### src/rtl/usb_sync_eop_detector.sv
// usb_sync_eop_detector
//   Receive-framing block for the USB PHY. Hunts for SYNC on the decoded line
//   state (tolerating up to SYNC_TOL lost leading symbols), tracks the packet
//   body until a valid EOP (SE0 run followed by J), flags framing errors,
//   SE1 and babble, and reports the body length in samples.
//
//   Optional build macro: USB_BUS_RESET_DET_EN
//     Defined   : BUS_RESET_SAMPLES consecutive SE0 samples raise bus_reset,
//                 force the FSM to IDLE (rx_error if a packet was in progress);
//                 bus_reset clears on the next J sample.
//     Undefined : bus_reset is tied low.
//
// Ports
//   clk           in   clock
//   reset         in   asynchronous, active-high reset
//   sample_en     in   one-cycle strobe per bit time; line_state used only then
//   line_state    in   2'b00 SE0, 2'b01 J, 2'b10 K, 2'b11 SE1
//   sync_detected out  pulse, SYNC accepted
//   in_packet     out  level, from SYNC accept until EOP or error
//   eop_detected  out  pulse, valid EOP
//   rx_error      out  pulse, framing error / SE1 / babble
//   pkt_bits      out  body samples (excl. SYNC and EOP), held until next SYNC
//   bus_reset     out  level, bus reset detected (optional feature)
module usb_sync_eop_detector #(
  parameter int unsigned SYNC_LEN          = 8,
  parameter int unsigned SYNC_TOL          = 2,
  parameter int unsigned EOP_SE0_MIN       = 2,
  parameter int unsigned MAX_PKT_BITS      = 1024,
  parameter int unsigned CNT_W             = 11,
  parameter int unsigned BUS_RESET_SAMPLES = 2500
) (
  input  logic             clk,
  input  logic             reset,
  input  logic             sample_en,
  input  logic [1:0]       line_state,
  output logic             sync_detected,
  output logic             in_packet,
  output logic             eop_detected,
  output logic             rx_error,
  output logic [CNT_W-1:0] pkt_bits,
  output logic             bus_reset
);

  localparam logic [1:0] LS_SE0 = 2'b00;
  localparam logic [1:0] LS_J   = 2'b01;
  localparam logic [1:0] LS_K   = 2'b10;
  localparam logic [1:0] LS_SE1 = 2'b11;

  localparam int unsigned ALT_W = $clog2(SYNC_LEN + 1);
  localparam int unsigned SE0_W = $clog2(EOP_SE0_MIN + 1);

  localparam logic [ALT_W-1:0] ALT_MAX = ALT_W'(SYNC_LEN);
  localparam logic [ALT_W-1:0] ALT_THR = ALT_W'(SYNC_LEN - 1 - SYNC_TOL);
  localparam logic [SE0_W-1:0] SE0_MIN = SE0_W'(EOP_SE0_MIN);
  localparam logic [CNT_W-1:0] BITS_MAX = CNT_W'(MAX_PKT_BITS);

  typedef enum logic [1:0] {IDLE, HUNT, PACKET, EOP_WAIT} state_t;

  state_t           state, state_n;
  logic [ALT_W-1:0] alt_cnt, alt_n, alt_inc;
  logic             last_k, last_k_n;
  logic [SE0_W-1:0] se0_cnt, se0_n;
  logic [CNT_W-1:0] bits_n;
  logic             sync_n, eop_n, err_n, in_packet_n;
  logic             br_hit;

`ifdef USB_BUS_RESET_DET_EN
  localparam int unsigned BR_W = $clog2(BUS_RESET_SAMPLES + 1);
  localparam logic [BR_W-1:0] BR_MAX = BR_W'(BUS_RESET_SAMPLES);
  localparam logic [BR_W-1:0] BR_HIT = BR_W'(BUS_RESET_SAMPLES - 1);

  logic [BR_W-1:0] br_cnt;

  // Fires once per SE0 run: the counter saturates past the trigger value.
  assign br_hit = sample_en && (line_state == LS_SE0) && (br_cnt == BR_HIT);

  always_ff @(posedge clk or posedge reset) begin
    if (reset) begin
      br_cnt    <= '0;
      bus_reset <= 1'b0;
    end else if (sample_en) begin
      if (line_state == LS_SE0) begin
        if (br_cnt != BR_MAX) br_cnt <= br_cnt + BR_W'(1);
      end else begin
        br_cnt <= '0;
      end
      if (br_hit)                  bus_reset <= 1'b1;
      else if (line_state == LS_J) bus_reset <= 1'b0;
    end
  end
`else
  assign br_hit    = 1'b0;
  assign bus_reset = 1'b0;
`endif

  assign alt_inc = (alt_cnt == ALT_MAX) ? alt_cnt : alt_cnt + ALT_W'(1);

  always_comb begin
    state_n  = state;
    alt_n    = alt_cnt;
    last_k_n = last_k;
    se0_n    = se0_cnt;
    bits_n   = pkt_bits;
    sync_n   = 1'b0;
    eop_n    = 1'b0;
    err_n    = 1'b0;
    if (sample_en) begin
      unique case (state)
        IDLE: begin
          if (line_state == LS_K) begin
            state_n  = HUNT;
            alt_n    = ALT_W'(1);
            last_k_n = 1'b1;
          end
        end
        HUNT: begin
          case (line_state)
            LS_J: begin
              if (last_k) begin
                alt_n    = alt_inc;
                last_k_n = 1'b0;
              end else begin
                state_n = IDLE;
              end
            end
            LS_K: begin
              if (!last_k) begin
                alt_n    = alt_inc;
                last_k_n = 1'b1;
              end else if (alt_cnt >= ALT_THR) begin
                state_n = PACKET;
                sync_n  = 1'b1;
                bits_n  = '0;
                se0_n   = '0;
              end else begin
                // KK too early: treat the second K as the start of a new run.
                alt_n = ALT_W'(1);
              end
            end
            LS_SE0:  state_n = IDLE;
            default: begin
              state_n = IDLE;
              err_n   = 1'b1;
            end
          endcase
        end
        PACKET: begin
          case (line_state)
            LS_SE0: begin
              se0_n = se0_cnt + SE0_W'(1);
              if (se0_n >= SE0_MIN) state_n = EOP_WAIT;
            end
            LS_SE1: begin
              state_n = IDLE;
              err_n   = 1'b1;
            end
            default: begin
              if (se0_cnt != '0 || pkt_bits == BITS_MAX) begin
                // Short SE0 glitch or babble; pkt_bits keeps its saturated value.
                state_n = IDLE;
                err_n   = 1'b1;
              end else begin
                bits_n = pkt_bits + CNT_W'(1);
              end
            end
          endcase
        end
        EOP_WAIT: begin
          case (line_state)
            LS_SE0: state_n = EOP_WAIT;
            LS_J: begin
              state_n = IDLE;
              eop_n   = 1'b1;
            end
            default: begin
              state_n = IDLE;
              err_n   = 1'b1;
            end
          endcase
        end
      endcase
      if (br_hit) begin
        state_n = IDLE;
        sync_n  = 1'b0;
        eop_n   = 1'b0;
        err_n   = (state == PACKET) || (state == EOP_WAIT);
      end
    end
    in_packet_n = (state_n == PACKET) || (state_n == EOP_WAIT);
  end

  always_ff @(posedge clk or posedge reset) begin
    if (reset) begin
      state         <= IDLE;
      alt_cnt       <= '0;
      last_k        <= 1'b0;
      se0_cnt       <= '0;
      pkt_bits      <= '0;
      sync_detected <= 1'b0;
      eop_detected  <= 1'b0;
      rx_error      <= 1'b0;
      in_packet     <= 1'b0;
    end else begin
      state         <= state_n;
      alt_cnt       <= alt_n;
      last_k        <= last_k_n;
      se0_cnt       <= se0_n;
      pkt_bits      <= bits_n;
      sync_detected <= sync_n;
      eop_detected  <= eop_n;
      rx_error      <= err_n;
      in_packet     <= in_packet_n;
    end
  end

endmodule

### config.mk
export PLATFORM = ihp-sg13g2
export DESIGN_NAME = usb_sync_eop_detector
export DESIGN_NICKNAME = d
export VERILOG_FILES = /design/src/rtl/usb_sync_eop_detector.sv
export SDC_FILE = /design/constraint.sdc
export NUM_CORES = 1
export LEC_CHECK = 0
export ABC_AREA = 1
export BUFFER_PORTS_ARGS = -buffer_cell sg13g2_buf_2
export CORE_MARGIN = 30
export CORE_UTILIZATION = 60
export DETAILED_ROUTE_END_ITERATION = 10
export GPL_ROUTABILITY_DRIVEN = 1
export MAX_ROUTING_LAYER = Metal4
export PLACE_DENSITY = 0.95
export SYNTH_ARGS = -nofsm -noshare
export SYNTH_HDL_FRONTEND = slang
export SYNTH_SLANG_ARGS = --single-unit
### constraint.sdc
create_clock -name clk -period 1.62 [get_ports clk]
set_input_delay 0.162 -clock clk [delete_from_list [all_inputs] [get_ports clk]]
set_output_delay 0.162 -clock clk [all_outputs]
set_load 0.03 [all_outputs]
==> flow_summary.yaml, run 1 <==
power_and_ir_drop:
  peakVddDrop_mv: 3.53
  finalPower_uw: 1540
  leakage_uw: 0.0821
  pwr_density_cell_nw_per_um2: 581
clock_tree:
  cts_hold_buf: 0
  cts_tree: "built"
  ctsResizeCount: 0
  h-tree-depth: 2
  clkTransAtPathRegs_ns: 0.07
  cts_root_buf: "buf_2"
  postCtsSetupBuffers: 0
  cts.sinks: 23
  cts_made_buffers: 5
  clk_latency_ns: 0.20
  max-clock-path-buffers: 2
critical_path:
  start_kind: "flip-flop"
  crit_chain: "nor2_1, nor2_1, nor2_1, nor2_1, nand2_1, nand2_1, nand2_2, a21oi_2, buf_1, a21oi_1, nor2_1"
  cpPeakStageDelay_ns: 0.22
  critPathMostFrequentCell: "nor2_1"
  slowest_stage: "dfrbpq_1"
  crit_type: "flip-flop to flip-flop"
  cp-end-kind: "flip-flop"
  crit_path_max_fanout: 8
  cp_data_arrival_time_ns: 1.40
  required_ns: 1.70
cells_and_area:
  antenna-diode-count: 0
  nets: 215
  reg_top3: "pkt_bits (11), alt_cnt (4), se0_cnt (2)"
  fin_util_pct: 69.8
  layout-drive-gt1-share_pct: 18.2
  largest_reg_flops: 11
  regMostFlops: "pkt_bits"
  area_growth_pct: 9.75
routing:
  wirelength_mm: 4.46
  dr.pass1.iters: 4
  dr.first_iter.drc_count: 85
  via_count: 1247
  detail_route.wl_per_cell_um: 21.3
  wl_metal3_mm: 1.89
  wl_metal4_um: 147
  drc: 0
  via_per_inst: 5.97
  metal2Wirelength_mm: 2.42
  detail-route-antenna-nets: 0
worst_hold_path:
  hp-class: "primary input to flip-flop"
logic_synthesis:
  synth-seq-cells: 23
  synth_comb_area_leader: "simple AND/OR/NAND/NOR gates"
  synth.net_count: 185
  ys_seq_area_share_pct: 46.6
  synth-xor-area-share_pct: 0.600
  synth_compound_area_share_pct: 13.3
  synth_cell_types: 23
  synth.area.mux_share_pct: 0
  syn_inst: 180
  syn_avg_cell_area_um2: 13.4
  syn_area_um2: 2420
  yosys_warnings: 1
  synthSimpleGateAreaFrac_pct: 30.5
timing:
  clock_skew_ns: 0.0104
  period_needed_ns: 1.32
  rsz0062_at_grt: "false"
  relSlewSlack_pct: 90.5
  setup_viol: 0
  worst_slew_pin_slew_ns: 0.238
  maxSlewViolCount: 0
  tns_ns: 0
  final-hold-violation-count: 0
  post-route-period-util_pct: 81.4
  fanout_violations: 0
  max_clock_freq_mhz: 759
die:
  pin_count: 21
  die-area_um2: 15300
  core_area_um2: 3800
  rows: 16
  start_util_pct: 63.6
  nWellTaps: 0
  die_w_um: 124
  die_y_um: 124
global_routing:
  grtUsageTotal_pct: 5.58
  grt_max_degree: 9
  antenna_found_initial: 0
  grt_overflow_total: 0
  grt_first_pass_wirelength_mm: 7.00
  grt_pass1_vias: 1196
status:
  status: "finished clean"
placement:
  routabilityCongestion: 0.622
  dpl.hpwl_mm: 3.59
  portBuffers: 19
flow_run:
  cap_violations: 0
[per-stage QoR]
stage / cell area, µm² / worst slack, ns / std cells / hold WS (ns)
floorplan: 2420 / 0.405 / 180 / 0.243
global placement: 2610 / 0.400 / 203 / 0.275
detailed placement: 2610 / 0.332 / 203 / 0.285
CTS: 2660 / 0.317 / 209 / 0.114
global route: 2660 / 0.130 / 209 / 0.103
finish: 2660 / 0.302 / 209 / 0.122
[area by class of cell]
class | count | area (µm²)
Sequential cell | 23 | 1130
Timing Repair Buffer | 25 | 216
Fill cell | 193 | 1150
Inverter | 32 | 181
Multi-Input combinational cell | 122 | 1070
Tie cell | 1 | 7.26
Clock inverter | 1 | 5.44
Clock buffer | 5 | 45.4
[final timing paths]
path / start / endpoint / slack (ns) / depth (start not counted)
max in group asynchronous: reset / alt_cnt[2]$_DFFE_PP0P_ / 1.06 / 3
setup reg to reg: alt_cnt[1]$_DFFE_PP0P_ / pkt_bits[4]$_DFFE_PP0P_ / 0.30 / 11
min in group asynchronous: reset / pkt_bits[7]$_DFFE_PP0P_ / 0.25 / 2
hold / removal: sample_en / state[0]$_DFF_PP0_ / 0.12 / 2
hold reg to reg: alt_cnt[2]$_DFFE_PP0P_ / alt_cnt[2]$_DFFE_PP0P_ / 0.30 / 2
setup / recovery: alt_cnt[1]$_DFFE_PP0P_ / pkt_bits[4]$_DFFE_PP0P_ / 0.30 / 11
[logic make-up after synthesis]
| family | Yosys count |
|---|---|
| flip-flops | 23 |
| other | 1 |
| AO/OA/AOI/OAI | 34 |
| XOR/XNOR | 1 |
| AND/OR/NAND/NOR | 87 |
| buffers and inverters | 34 |
[routing by layer]
metal / share of wire, % / track usage (%)
Metal4: 3.3 / 0
Metal5: 0 / -
Metal3: 42 / 6.21
Metal2: 54 / 10.4
[layout by cell type, fill, tap and decap left out, types with 2 or more instances in the layout]
master,instances
dfrbpq_1,23
nor2_1,23
a21oi_1,12
nor2b_1,4
nand2_2,5
nand2_1,26
nor3_2,2
nand2b_1,3
nand3_1,14
nor3_1,4
inv_1,29
nand4_1,2
buf_1,6
buf_2,24
nand3b_1,2
inv_2,4
nor2_2,2
a22oi_1,2
o21ai_1,18
[power by group]
part | switching [µW] | internal (µW)
combinational | 250 | 125
sequential | 65.7 | 923
clock | 116 | 63.7
total | 432 | 1110
[cell usage after synthesis (all sizes together)]
cell,n,area share (%)
xor2,1,0.60
a21oi,13,5.1
dfrbpq,23,47
nand3b,2,1.0
inv,32,7.5
nand2,31,10
a22oi,2,0.90
nand2b,3,1.1
nor2,25,7.8
nand4,2,0.90
o21ai,18,6.7
nor3,6,2.8
a21o,1,0.52
nand3,14,5.2
tielo,1,0.30
buf,2,1.3
nor2b,4,1.5
[critical path, delay by kind of cell (launching register included)]
kind	cells	cell delay, ns
AO/OA/AOI/OAI	2	0.26
buffers and inverters	1	0.20
flip-flops	1	0.22
AND/OR/NAND/NOR	8	0.52
No activity file was read; power rests on OpenSTA's default activity.
==> inputs of run 2 (changes only) <==
--- a/config.mk
+++ b/config.mk
@@ -5,14 +5,14 @@
 export SDC_FILE = /design/constraint.sdc
 export NUM_CORES = 1
 export LEC_CHECK = 0
-export ABC_AREA = 1
+export ABC_AREA = 0
 export BUFFER_PORTS_ARGS = -buffer_cell sg13g2_buf_2
 export CORE_MARGIN = 30
-export CORE_UTILIZATION = 60
+export CORE_UTILIZATION = 51
 export DETAILED_ROUTE_END_ITERATION = 10
 export GPL_ROUTABILITY_DRIVEN = 1
 export MAX_ROUTING_LAYER = Metal4
-export PLACE_DENSITY = 0.95
+export PLACE_DENSITY = 0.88
 export SYNTH_ARGS = -nofsm -noshare
 export SYNTH_HDL_FRONTEND = slang
 export SYNTH_SLANG_ARGS = --single-unit
==> constraint.sdc (replaced) <==
create_clock -name clk -period 1.1 [get_ports clk]
set_input_delay 0.11 -clock clk [delete_from_list [all_inputs] [get_ports clk]]
set_output_delay 0.11 -clock clk [all_outputs]
set_load 0.03 [all_outputs]
==> flow_summary.yaml, run 2 <==
status:
  status: "finished with violations"
  violations: "negative setup slack"
global_routing:
  grt_first_pass_wirelength_mm: 8.63
  grtUsageTotal_pct: 6.10
  grt_max_degree: 9
  grt_pass1_vias: 1320
  antenna_found_initial: 0
  grt_overflow_total: 0
flow_run:
  cap_violations: 0
timing:
  fanout_violations: 0
  final-hold-violation-count: 0
  clock_skew_ns: 0.00828
  setup_viol: 4
  post-route-period-util_pct: 102
  rsz0062_at_grt: "true"
  maxSlewViolCount: 0
  max_clock_freq_mhz: 888
  setup_ws_ns: -0.0258
  relSlewSlack_pct: 89.8
  worst_slew_pin_slew_ns: 0.256
  period_needed_ns: 1.13
critical_path:
  path_buf_inv: 1
  cp-end-kind: "flip-flop"
  required_ns: 1.16
  cpPeakStageDelay_ns: 0.21
  crit_path_max_fanout: 5
  start_kind: "flip-flop"
  crit_chain: "nand3b_1, nor4_2, buf_1, nand2_1, or2_1, o21ai_1"
  cp_top_family: "simple AND/OR/NAND/NOR gates"
  crit_type: "flip-flop to flip-flop"
  cp_data_arrival_time_ns: 1.19
  slowest_stage: "dfrbpq_2"
  rrSetupSlack_ns: -0.03
clock_tree:
  cts.sinks: 23
  clk_latency_ns: 0.20
  cts_made_buffers: 5
  cts_tree: "built"
  h-tree-depth: 2
  cts_root_buf: "buf_4"
  clkTransAtPathRegs_ns: 0.05
  max-clock-path-buffers: 2
placement:
  portBuffers: 19
  place_inst: 223
  routabilityCongestion: 0.624
  dpl.hpwl_mm: 4.23
  placed_cell_area_um2: 2910
power_and_ir_drop:
  swShare_pct: 19.2
  p_seq_share_pct: 66.2
  leakage_uw: 0.117
  p_clk_share_pct: 21.5
  share_comb_of_total_power_pct: 12.3
  pwr_density_cell_nw_per_um2: 571
  intPower_uw: 1470
  p_sw_uw: 348
  peakVddDrop_mv: 3.45
  finalPower_uw: 1810
cells_and_area:
  nets: 243
  area_growth_pct: 25.6
  finalInstanceArea_um2: 3180
  regMostFlops: "pkt_bits"
  antenna-diode-count: 0
  reg_top3: "pkt_bits (11), alt_cnt (4), se0_cnt (2)"
  largest_reg_flops: 11
  layout-drive-gt1-share_pct: 19.2
  fillerInstances: 235
  fin_util_pct: 66.7
  final_common_cell: "buf_1"
  final_cell_mix: "49 x buf_1, 28 x o21ai_1, 22 x buf_2"
  finalNonFillerCells: 239
routing:
  dr.pass1.iters: 5
  wl_metal4_um: 283
  wirelength_mm: 5.71
  detail-route-antenna-nets: 0
  via_per_inst: 6.08
  via_count: 1454
  dr.max_layer_used: "Metal4"
  dr.first_iter.drc_count: 108
  detail_route.wl_per_cell_um: 23.9
  wl_metal3_mm: 2.24
  drc: 0
  metal2Wirelength_mm: 3.19
die:
  start_util_pct: 53.1
  nWellTaps: 0
  die_w_um: 130
  die_y_um: 130
  core_area_um2: 4770
  rows: 18
  pin_count: 21
  die-area_um2: 17000
logic_synthesis:
  synth_common_cells: "28 x o21ai_1, 23 x dfrbpq_1, 15 x nor2_1"
  synth.net_count: 173
  synth_cell_types: 26
  synth_top_flop_cell: "dfrbpq_1"
  yosysMostFrequentCell: "o21ai_1"
  yosys.area.top_type_share_pct: 44.5
  syn_area_um2: 2530
  yosysTopAreaCell: "dfrbpq_1"
  yosys-top-cells-area: "dfrbpq_1 45%, o21ai_1 10%, a21oi_1 4.7%, a21o_1 4.5%, nor2_1 4.3%"
  yosys_warnings: 1
  synth-seq-cells: 23
  syn_avg_cell_area_um2: 15.1
  ys_seq_area_share_pct: 44.5
  syn_inst: 168
worst_hold_path:
  hp-class: "primary input to flip-flop"
-- run 2: cell count changes in the layout (fill, tap and decap cells not counted), moves of 10 or more --
| cell | before | now |
|---|---|---|
| nor2_1 | 23 | 13 |
| buf_1 | 6 | 49 |
| o21ai_1 | 18 | 28 |
| nand2_1 | 26 | 13 |
| inv_1 | 29 | 6 |
-- run 2: final timing paths --
path                                     start                      end  depth (start not counted)
setup / recovery            state[0]$_DFF_PP0_  pkt_bits[3]$_DFFE_PP0P_                          6
hold / removal                       sample_en   se0_cnt[1]$_DFFE_PP0P_                          3
setup reg to reg            state[0]$_DFF_PP0_  pkt_bits[3]$_DFFE_PP0P_                          6
hold reg to reg            in_packet$_DFF_PP0_      in_packet$_DFF_PP0_                          2
max in group asynchronous                reset  pkt_bits[5]$_DFFE_PP0P_                          3
min in group asynchronous                reset  pkt_bits[1]$_DFFE_PP0P_                          2
-- run 2: cells by family after synthesis --
| kind of cell | count (synthesis) | synth area share [%] |
|---|---|---|
| AOI/OAI and AO/OA | 53 | 20.6 |
| xor gates and xnor gates | 2 | 1.15 |
| buffers and inverters | 15 | 6.52 |
| DFF | 23 | 44.5 |
| muxes | 2 | 1.43 |
| other | 1 | 0.287 |
| and+or+nand+nor | 72 | 25.4 |
-- run 2: layout make-up --
cell class	count	area [µm²]	share of cell area, %
Multi-Input combinational cell	129	1300	40.9
Sequential cell	23	1140	35.7
Timing Repair Buffer	73	617	19.4
Clock buffer	7	87.1	2.74
Inverter	5	27.2	0.856
Tie cell	1	7.26	0.228
Clock inverter	1	5.44	0.171
-- run 2: metal layers --
| layer | vias to the layer above | track usage [%] |
|---|---|---|
| Metal3 | 64 | 6.34 |
| Metal5 | - | - |
| Metal1 | 745 | - |
| Metal4 | 0 | 0 |
| Metal2 | 645 | 11.9 |
-- run 2: tightest hold or removal path: stages --
cell and delay (ns):
buf_2 0.09, nand4_1 0.06, o21ai_1 0.06
-- run 2: timing repair --
action                                  CTS  global route
hold buffers                              0             0
endpoints found under the setup margin   12            19
gates resized for setup                   6            11
pin swaps                                 3            14
endpoints found under the hold margin     0             0
cloned                                    0             0
setup buffers                             1             7
-- run 2: power by group through the flow --
stage          clock network (µW)  registers [µW]  logic, µW
6_report                      390            1200        223
5_1_grt                       437            1200        245
4_1_cts                       400            1200        202
3_5_place_dp                    0            1210        198
3_3_place_gp                    0            1210        182
2_1_floorplan                   0            1220        123
-- run 2: per-stage QoR --
stage               setup TNS, ns  worst slack [ns]  hold WS [ns]
finish                    -0.0660           -0.0258         0.153
global route                -1.04            -0.126         0.154
CTS                             0           0.00334         0.145
detailed placement         -0.232           -0.0463         0.312
global placement                0           0.00220         0.309
floorplan                  -0.621            -0.148         0.204
